`config.mk`:
```
export PLATFORM = ihp-sg13g2
export DESIGN_NAME = imm_extend_pipe
export DESIGN_NICKNAME = d
export VERILOG_FILES = /design/src/rtl/imm_extend_pipe_pkg.sv /design/src/rtl/imm_extend_pipe_skid_buffer.sv /design/src/rtl/imm_extend_pipe.sv
export SDC_FILE = /design/constraint.sdc
export NUM_CORES = 1
export LEC_CHECK = 0
export BUFFER_PORTS_ARGS = -buffer_cell sg13g2_buf_2
export CORE_AREA = 18 18 81 84
export DETAILED_ROUTE_END_ITERATION = 12
export DIE_AREA = 0 0 99 102
export GPL_TIMING_DRIVEN = 0
export PLACE_DENSITY = 0.75
export RECOVER_POWER = 100
export REMOVE_ABC_BUFFERS = 1
export SLEW_MARGIN = 20
export SYNTH_ARGS = -nofsm -noshare
export SYNTH_HDL_FRONTEND = slang
export SYNTH_HIERARCHICAL = 1
export SYNTH_SLANG_ARGS = --single-unit
export TNS_END_PERCENT = 10
```
`constraint.sdc`:
```
create_clock -name clock -period 0.9 [get_ports clock]
set_input_delay 0.045 -clock clock [delete_from_list [all_inputs] [get_ports clock]]
set_output_delay 0.045 -clock clock [all_outputs]
set_load 0.005 [all_outputs]
```
`src/rtl/imm_extend_pipe_pkg.sv`:
```
// Shared definitions for the immediate extender: mode encodings driven by the control unit.
package imm_extend_pipe_pkg;

    localparam logic [1:0] EXT_ZERO  = 2'd0;
    localparam logic [1:0] EXT_SIGN  = 2'd1;
    localparam logic [1:0] EXT_SHIFT = 2'd2;
    localparam logic [1:0] EXT_UPPER = 2'd3;

endpackage

```
`src/rtl/imm_extend_pipe_skid_buffer.sv`:
```
// Two-entry valid/ready register slice: main output register plus one skid entry.
module skid_buffer #(
    parameter int unsigned WIDTH = 9
) (
    input  logic             clock,
    input  logic             reset,
    input  logic             in_valid,
    output logic             in_ready,
    input  logic [WIDTH-1:0] in_data,
    output logic             out_valid,
    input  logic             out_ready,
    output logic [WIDTH-1:0] out_data
);

    logic             skid_full;
    logic [WIDTH-1:0] skid_data;
    logic             in_fire_c;

    assign in_fire_c = in_valid & in_ready;
    // skid_full is a flop, so in_ready stays a registered output
    assign in_ready  = ~skid_full;

    always_ff @(posedge clock or posedge reset) begin
        if (reset) begin
            out_valid <= 1'b0;
            out_data  <= '0;
            skid_full <= 1'b0;
            skid_data <= '0;
        end else if (skid_full) begin
            // input is blocked; the skid entry moves up when main drains
            if (out_ready) begin
                out_data  <= skid_data;
                skid_full <= 1'b0;
            end
        end else if (in_fire_c) begin
            if (!out_valid || out_ready) begin
                out_valid <= 1'b1;
                out_data  <= in_data;
            end else begin
                skid_data <= in_data;
                skid_full <= 1'b1;
            end
        end else if (out_valid && out_ready) begin
            out_valid <= 1'b0;
        end
    end

endmodule

```
`src/rtl/imm_extend_pipe.sv`:
```
// Pipelined immediate extender: zero/sign/sign-shift/upper modes with offset overflow flag.
module imm_extend_pipe
    import imm_extend_pipe_pkg::*;
#(
    parameter int unsigned IN_W  = 5,
    parameter int unsigned OUT_W = 8,
    parameter int unsigned SHIFT = 1
) (
    input  logic             clock,
    input  logic             reset,
    input  logic             in_valid,
    output logic             in_ready,
    input  logic [IN_W-1:0]  in_data,
    input  logic [1:0]       in_mode,
    output logic             out_valid,
    input  logic             out_ready,
    output logic [OUT_W-1:0] out_data,
    output logic             out_ovf
);

    localparam int unsigned PW = OUT_W + SHIFT;
    localparam int unsigned UP = OUT_W - IN_W;

    logic [PW-1:0]    shifted_c;
    logic [SHIFT:0]   hi_c;
    logic [OUT_W-1:0] ext_c;
    logic             ovf_c;
    logic [OUT_W:0]   out_word;

    // exact signed product fits in PW bits; overflow when the bits above OUT_W-1 disagree
    always_comb begin
        shifted_c = PW'($signed(in_data)) << SHIFT;
        hi_c      = shifted_c[PW-1:OUT_W-1];
        ext_c     = '0;
        ovf_c     = 1'b0;
        case (in_mode)
            EXT_ZERO:  ext_c = OUT_W'(in_data);
            EXT_SIGN:  ext_c = OUT_W'($signed(in_data));
            EXT_SHIFT: begin
                ext_c = shifted_c[OUT_W-1:0];
                ovf_c = ~((&hi_c) | ~(|hi_c));
            end
            default:   ext_c = OUT_W'(in_data) << UP;
        endcase
    end

    skid_buffer #(
        .WIDTH(OUT_W + 1)
    ) u_skid (
        .clock    (clock),
        .reset    (reset),
        .in_valid (in_valid),
        .in_ready (in_ready),
        .in_data  ({ovf_c, ext_c}),
        .out_valid(out_valid),
        .out_ready(out_ready),
        .out_data (out_word)
    );

    assign {out_ovf, out_data} = out_word;

endmodule

```
# Word level (Yosys, flattened, before mapping)
# Index checks and enable logic that the tools add are counted.
[totals]
reg_bits = 19
input_bits = 11
output_inout_bits = 11
wordCells = 33
[classes]
n_eq_ne = 4
mux = 12
n_bitwise = 3
reduce_logical = 10
[ops]
columns = ["operator", "count"]
rows = [
  ["$mux W9", 4],
  ["$pmux W8 S3", 1],
  ["$reduce_and A3 Y1", 3],
  ["$mux W1", 7],
  ["$reduce_bool A2 Y1", 3],
  ["$ne A2 B2 Y1 const B", 2],
  ["$eq A2 B1 Y1 const B", 1],
  ["$eq A2 B2 Y1 const B", 1],
  ["$logic_not A2 Y1", 1],
  ["$not A1 Y1", 2],
  ["$and A1 B1 Y1", 1],
  ["$logic_and A1 B1 Y1", 1],
  ["$logic_not A1 Y1", 1],
  ["$logic_or A1 B1 Y1", 1],
]

# Logic depth before layout (Yosys ltp)
# Gate-level depths: netlist of the first run.
[logic_depth]
depth_word = 5
mapped_depth = 5
depth_no_buf = 4

# Modules after synthesis
# The synthesis of the first run kept the hierarchy.
[modules_own_cells]
columns = ["mod", "n_inst", "cells_each", "area_per_inst_um2", "seq_area_each_um2"]
rows = [
  ["skid_buffer", 1, 62, 1622.1, 979.8],
  ["imm_extend_pipe", 1, 19, 286.7, 0.0],
]

# Worst setup path after synthesis of the first run
# Ideal clock, no wire load.
[synth_path]
kind = "register to register"
startpoint = "reg u_skid.skid_full"
endpoint = "reg u_skid.out_data[0]"
setup_ns = 0.122
t_arrival_ns = 0.669
required_ns = 0.778
setup_slack_ns = 0.109
stages_incl_launch_ff = 5
n_path_buf = 1
synth_period_minus_slack_ns = 0.791
cell_sequence = "dfrbpq_1 -> nor2_1 -> o21ai_1 -> buf_8 -> mux2_1"
[synth_via]
elab_chain_len = 4
elab_cells_between_ends = 7
cone_classes = "eq/ne: 1; mux: 1; bitwise: 2; reduce/logical: 3"
[synth_lines]
columns = ["element", "line_no", "rtl"]
rows = [
  ["start: declaration", "imm_extend_pipe_skid_buffer.sv:15", "logic skid_full;"],
  ["start signal: assignment", "imm_extend_pipe_skid_buffer.sv:27", "skid_full <= 1'b0;"],
  ["start signal: assignment", "imm_extend_pipe_skid_buffer.sv:33", "skid_full <= 1'b0;"],
  ["start signal: assignment", "imm_extend_pipe_skid_buffer.sv:41", "skid_full <= 1'b1;"],
  ["$not A1 Y1 (no line)", "--", ""],
  ["$and A1 B1 Y1", "imm_extend_pipe_skid_buffer.sv:19", "assign in_fire_c = in_valid & in_ready;"],
  ["$reduce_bool A2 Y1 (no line)", "--", ""],
  ["$reduce_and A3 Y1 (no line)", "--", ""],
  ["end signal: assignment", "imm_extend_pipe_skid_buffer.sv:32", "out_data <= skid_data;"],
  ["end signal: assignment", "imm_extend_pipe_skid_buffer.sv:38", "out_data <= in_data;"],
  ["end: declaration", "imm_extend_pipe_skid_buffer.sv:12", "output logic [WIDTH-1:0] out_data"],
]
# Several ways; a longest one is shown, not always the timed one.
# A chain may end at the register's enable or synchronous reset.

# Worst setup path in the final report of the first run
[layout_path]
startpoint = "reg u_skid.skid_full"
endpoint = "reg u_skid.out_data[6]"
# Same word-level chain as after synthesis.

==> run_results.csv, run 1 <==
group,metric,value,unit
status,outcome,"complete, no violations",
setup_path,crit_fanout,8,
route,ant_nets,0,
grt,antenna_found_initial,0,
setup_path,critPathCaptureType,"flip-flop",
floorplanning,die_h,102,um
grt,grt_pass1_wl,5018,um
logic_synthesis,syn_inst,81,
grt,grt_usage,4.839,%
clock_tree,htreeDepth,2,
cells_and_area,num-fill-cells,223,
placed_design,dp_cells,107,
sta,final_hold_viol_count,0,
sta,relSlewSlack,90.54,%
placed_design,port_buffers,21,
grt,grt_overflow,0,
floorplanning,die_w,99,um
floorplanning,die-area,10100,um2
route,drc_errors,0,
floorplanning,row_count,17,
route,route.metal4.wl,107,um
clock_tree,clock_latency,200,ps
clock_tree,cts_sinks,20,
sta,setup_tns,0,ps
clock_tree,cts_tree,"built",
min_path,hold_path.class,"input port to flip-flop",
sta,fin_crit_sh,98.63,%
cells_and_area,drive_gt1_share,25.22,%
placed_design,dp_hpwl,2308,um
sta,rsz0062_at_grt,"true",
cells_and_area,area_growth,13.88,%
logic_synthesis,synth_comb_area_leader,"multiplexers",
route,dr_total_vias,683,
floorplanning,start_util,47.60,%
sta,drv_fanout,0,
logic_synthesis,synthDistinctLibCells,17,
power,p_per_area,1072,nW/um2
logic_synthesis,synth.area.mux_share,33.65,%
logic_synthesis,yosys_register_bits,20,
setup_path,crit_arrival,960,ps
clock_tree,cts_root_buf,"buf_2",
sta,clock_skew,11.45,ps
logic_synthesis,synth_most_common_cell,"mux2_1",
logic_synthesis,synth-xor-area-share,0,%
logic_synthesis,synth_flop_cell,"dfrbpq_1",
cells_and_area,num-nets-final,128,
clock_tree,numCtsBuffers,5,
route,wl_metal3,1204,um
logic_synthesis,syn_area,1909,um2
placed_design,gp_congestion,0.4699,
route,first_pass_iters,4,
setup_path,start_kind,"flip-flop",
cells_and_area,diodes,0,
logic_synthesis,yosysTopAreaCell,"dfrbpq_1",
route,drt_iter0_drc,30,
clock_tree,cts.reportedPaths.clkPinSlew,60,ps
setup_path,worstPathRequired,980,ps
logic_synthesis,synthTopCellsByArea,"dfrbpq_1 51%, mux2_1 29%, mux2_2 4.2%",
clock_tree,clockBufferDepth,2,
sta,fmax,1127,MHz
sta,setup_viol,0,
floorplanning,core-area,4010,um2
run,cap_violations,0,
power,leakage,128.3,nW
cells_and_area,multi_input_area,796.5,um2
logic_synthesis,syn_area_per_cell,23.56,um2
logic_synthesis,synth-compound-area-share,3.707,%
power,vdd_drop_max,4.056,mV
logic_synthesis,synth_common_cells,"31 x mux2_1, 20 x dfrbpq_1, 4 x mux2_2, 4 x nor2b_1, 4 x o21ai_1",
logic_synthesis,ys_seq_area_share,51.33,%
route,via_per_inst,5.939,
route,wl_metal2,1776,um
grt,grt_pass1_vias,742,
logic_synthesis,yosysTopAreaCellShare,51.33,%
logic_synthesis,yosys.area_share.simple,4.183,%
grt,grt_max_degree,9,
floorplanning,n_tap_cell,0,
sta,maxSlewViolCount,0,
sta,tightest_slew,237.2,ps
setup_path,crit_type,"flip-flop to flip-flop",
route,wl,3088,um
logic_synthesis,yosys_warnings,4,
power,totalPowerFinal,2.330,mW
cells_and_area,seqCellArea,981.6,um2
cells_and_area,fin_cells,115,
floorplanning,io_pins,22,
sta,layout_min_cycle_time,887.7,ps
route,post_drt_wl_per_cell,26.85,um
[layout by cell type (no fill, tap or decap)]
cell type      instances
nor2b_1                4
buf_8                  2
a21oi_1                1
nor2_1                 1
dfrbpq_1              19
mux2_2                 4
o21ai_1                4
or2_1                  1
buf_1                 15
dlygate4sd3_1          1
dfrbpq_2               1
buf_2                 18
nand4_1                1
a21o_1                 2
mux2_1                31
tielo                  2
inv_2                  2
buf_4                  1
nor2_2                 1
inv_1                  3
and2_1                 1
[power by group]
| part | internal, mW | switching [mW] |
|---|---|---|
| registers | 1.51 | 0.0773 |
| clock network | 0.111 | 0.189 |
| logic | 0.285 | 0.154 |
[final timing paths]
kind | startpoint | slack, ps | depth (start not counted) | endpoint
worst min-delay path | in_valid | 40 | 3 | u_skid/out_valid
worst max register to register | u_skid/skid_full | 10 | 5 | u_skid/out_data[6]
min in group asynchronous | reset | 240 | 3 | u_skid/skid_data[6]
worst min register to register | u_skid/out_data[4] | 320 | 1 | u_skid/out_data[4]
worst max-delay path | u_skid/skid_full | 10 | 5 | u_skid/out_data[6]
max in group asynchronous | reset | 350 | 4 | u_skid/out_data[6]
[area by class of cell]
type | instances | share of cell area, %
clock buffers | 5 | 2.087
inverters | 5 | 1.419
multi-input cells | 51 | 36.64
flip-flops and latches | 20 | 45.16
tie cells | 2 | 0.6678
repair buffers | 32 | 14.02
[cell families (layout without fill, tap and decap cells)]
| group | after synthesis | count (layout) |
|---|---|---|
| buf+inv | 9 | 42 |
| compound gates | 7 | 7 |
| flops | 20 | 20 |
| simple gates | 9 | 9 |
| mux | 35 | 35 |
| other cells | 1 | 2 |
[registers in the layout, indices dropped and copies added (netlist names)]
signal / cells
u_skid/out_valid: 1
u_skid/skid_full: 1
u_skid/out_data: 9
u_skid/skid_data: 9
[layer usage]
metal / up-vias / share of wire [%] / global-route usage, %
Metal1: 364 / - / -
Metal2: 311 / 58 / 13.45
Metal3: 8 / 39 / 6.615
Metal4: 0 / 3.5 / 0
Metal5: - / 0 / 0
[through the flow]
stage | area, um2 | setup WS [ps] | hold slack, ps | util (%)
CTS | 2179 | -2.848 | 25.16 | 54.34
floorplan | 1818 | -285.2 | 100.9 | -
global route | 2174 | -51.34 | 14.20 | 54.21
detailed placement | 2067 | -549.3 | 197.3 | 51.54
finish | 2174 | 12.29 | 44.05 | 54.21
global placement | 2009 | -583.4 | 182.5 | 50.09
[repair_timing]
| action | CTS | global route |
|---|---|---|
| hold endpoints to repair | 1 | 0 |
| hold buffers | 1 | 0 |
| endpoints found under the setup margin | 20 | 11 |
| setup buffers | 3 | 0 |
| cloned | 0 | 0 |
| pin swaps | 3 | 1 |
| resized for setup | 9 | 1 |
[worst max-delay path, stage by stage, from the launching register on]
cell and delay (ps):
dfrbpq_2 210, buf_8 80, nor2_2 30, o21ai_1 160, buf_8 140, mux2_1 160
No activity file was read; power rests on OpenSTA's default activity.
==> run 2, diff against run 1 <==
- HOLD_SLACK_MARGIN: unset -> 0.15
==> run_results.csv, run 2 (synthesized netlist as in run 1, its figures left out) <==
group,metric,value,unit
status,outcome,"complete, no violations",
setup_path,worstPathRequired,980,ps
setup_path,path_depth,6,
cells_and_area,diodes,0,
sta,tightest_slew,235.6,ps
setup_path,start_kind,"input port",
route,via_per_inst,5.942,
min_path,hold_path_depth,3,
floorplanning,n_tap_cell,0,
sta,fmax,1126,MHz
floorplanning,die-area,10100,um2
setup_path,ff2ff_path_depth,4,
clock_tree,htreeDepth,2,
route,first_pass_iters,4,
placed_design,port_buffers,21,
clock_tree,cts_sinks,20,
placed_design,dp_cells,107,
power,leakage,125.4,nW
route,wl,3276,um
power,p_per_area,1043,nW/um2
grt,grt_pass1_wl,5313,um
route,drc_errors,0,
setup_path,slowest_stage,"dlygate4sd3_1",
route,dr_total_vias,719,
floorplanning,die_h,102,um
setup_path,critPathCaptureType,"flip-flop",
cells_and_area,seqCellArea,981.6,um2
setup_path,path_delay_family,"multiplexers",
floorplanning,die_w,99,um
cells_and_area,reg_top3,"u_skid/out_data (9), u_skid/skid_data (9)",
floorplanning,row_count,17,
setup_path,path_cells,"dlygate4sd3_1 -> buf_2 -> mux2_1 -> mux2_2 -> mux2_1 -> mux2_1",
sta,final_hold_viol_count,0,
cells_and_area,drive_gt1_share,23.14,%
run,cap_violations,0,
setup_path,crit_arrival,970,ps
sta,clock_skew,11.17,ps
power,totalPowerFinal,2.351,mW
sta,drv_fanout,0,
clock_tree,clock_latency,200,ps
setup_path,path_buf_inv,2,
floorplanning,start_util,47.60,%
grt,grt_max_degree,9,
clock_tree,cts.reportedPaths.clkPinSlew,70,ps
cells_and_area,multi_input_area,796.5,um2
floorplanning,io_pins,22,
grt,grt_overflow,0,
sta,fin_crit_sh,98.67,%
placed_design,gp_congestion,0.4699,
grt,antenna_found_initial,0,
route,post_drt_wl_per_cell,27.07,um
grt,grt_pass1_vias,769,
floorplanning,core-area,4010,um2
clock_tree,cts_root_buf,"buf_2",
sta,rsz0062_at_grt,"true",
sta,setup_viol,0,
setup_path,cp_common_cell,"mux2_1",
setup_path,crit_fanout,3,
sta,relSlewSlack,90.60,%
cells_and_area,area_growth,18.16,%
cells_and_area,num-nets-final,134,
clock_tree,numCtsBuffers,5,
setup_path,cp_slowest_stage_delay,360,ps
cells_and_area,final_common_cell,"mux2_1",
setup_path,crit_type,"input port to flip-flop",
route,drt_iter0_drc,43,
power,vdd_drop_max,6.412,mV
sta,maxSlewViolCount,0,
clock_tree,cts_tree,"built",
min_path,hold_path.class,"input port to flip-flop",
sta,layout_min_cycle_time,888.0,ps
placed_design,dp_hpwl,2308,um
cells_and_area,num-fill-cells,215,
route,ant_nets,0,
cells_and_area,layout_common_cells,"31 x mux2_1, 19 x dfrbpq_1, 18 x buf_2",
clock_tree,clockBufferDepth,2,
grt,grt_usage,5.100,%
cells_and_area,fin_cells,121,
==> run 2: cell count changes in the layout (fill, tap and decap cells not counted) <==
cell,delta
dlygate4sd3_1,+5
buf_4,-1
buf_1,+2
==> run 2: stage by stage <==
stage	instance area [um2]	utilization (%)	hold WS, ps	setup TNS [ps]	worst slack [ps]
6_report	2255	56.24	169.1	0	11.99
5_1_grt	2255	56.24	154.2	-310.2	-32.02
4_1_cts	2261	56.38	163.5	-2.848	-2.848
3_5_place_dp	2067	51.54	197.3	-7873	-549.3
3_3_place_gp	2009	50.09	182.5	-9586	-583.4
2_1_floorplan	1818	-	100.9	-4573	-285.2
==> run 2: path summary, 6_finish.rpt <==
check,start,endpoint,slack (ps)
setup / recovery,in_data[0],u_skid/out_data[3],10
hold reg to reg,u_skid/out_data[4],u_skid/out_data[4],320
min in group asynchronous,reset,u_skid/skid_data[6],240
setup reg to reg,u_skid/out_valid,u_skid/out_data[6],20
max in group asynchronous,reset,u_skid/skid_data[4],350
hold / removal,in_data[1],u_skid/skid_data[2],170
==> run 2: final cells by class <==
cell class,count,area share [%]
sequential,20,43.52
multi-input combinational,51,35.32
timing repair buffer,38,17.14
clock buffer,5,2.011
inverter,5,1.368
tie,2,0.6436
==> run 2: metal layers <==
metal / vias up / GRT usage [%] / routed length (um)
Metal5: - / 0 / 5
Metal4: 2 / 0 / 104
Metal3: 21 / 6.726 / 1224
Metal2: 321 / 14.48 / 1943
Metal1: 375 / - / -
==> run 2: timing repair <==
action | in CTS | in global routing
resized for setup | 9 | 1
pin swaps | 3 | 1
hold buffers | 6 | 0
setup buffers | 3 | 1
hold endpoints to repair | 4 | 0
endpoints found under the setup margin | 20 | 16
==> run 2: power by group <==
part           internal [mW]  switching (mW)
Combinational          0.295           0.160
Sequential              1.51          0.0784
Clock                  0.111           0.194
Total                   1.92           0.432
==> run 2: worst reg2reg max path: stages (launching register included) <==
cell and delay (ps):
dfrbpq_1 250, nor2_2 60, o21ai_1 150, buf_8 140, mux2_1 160
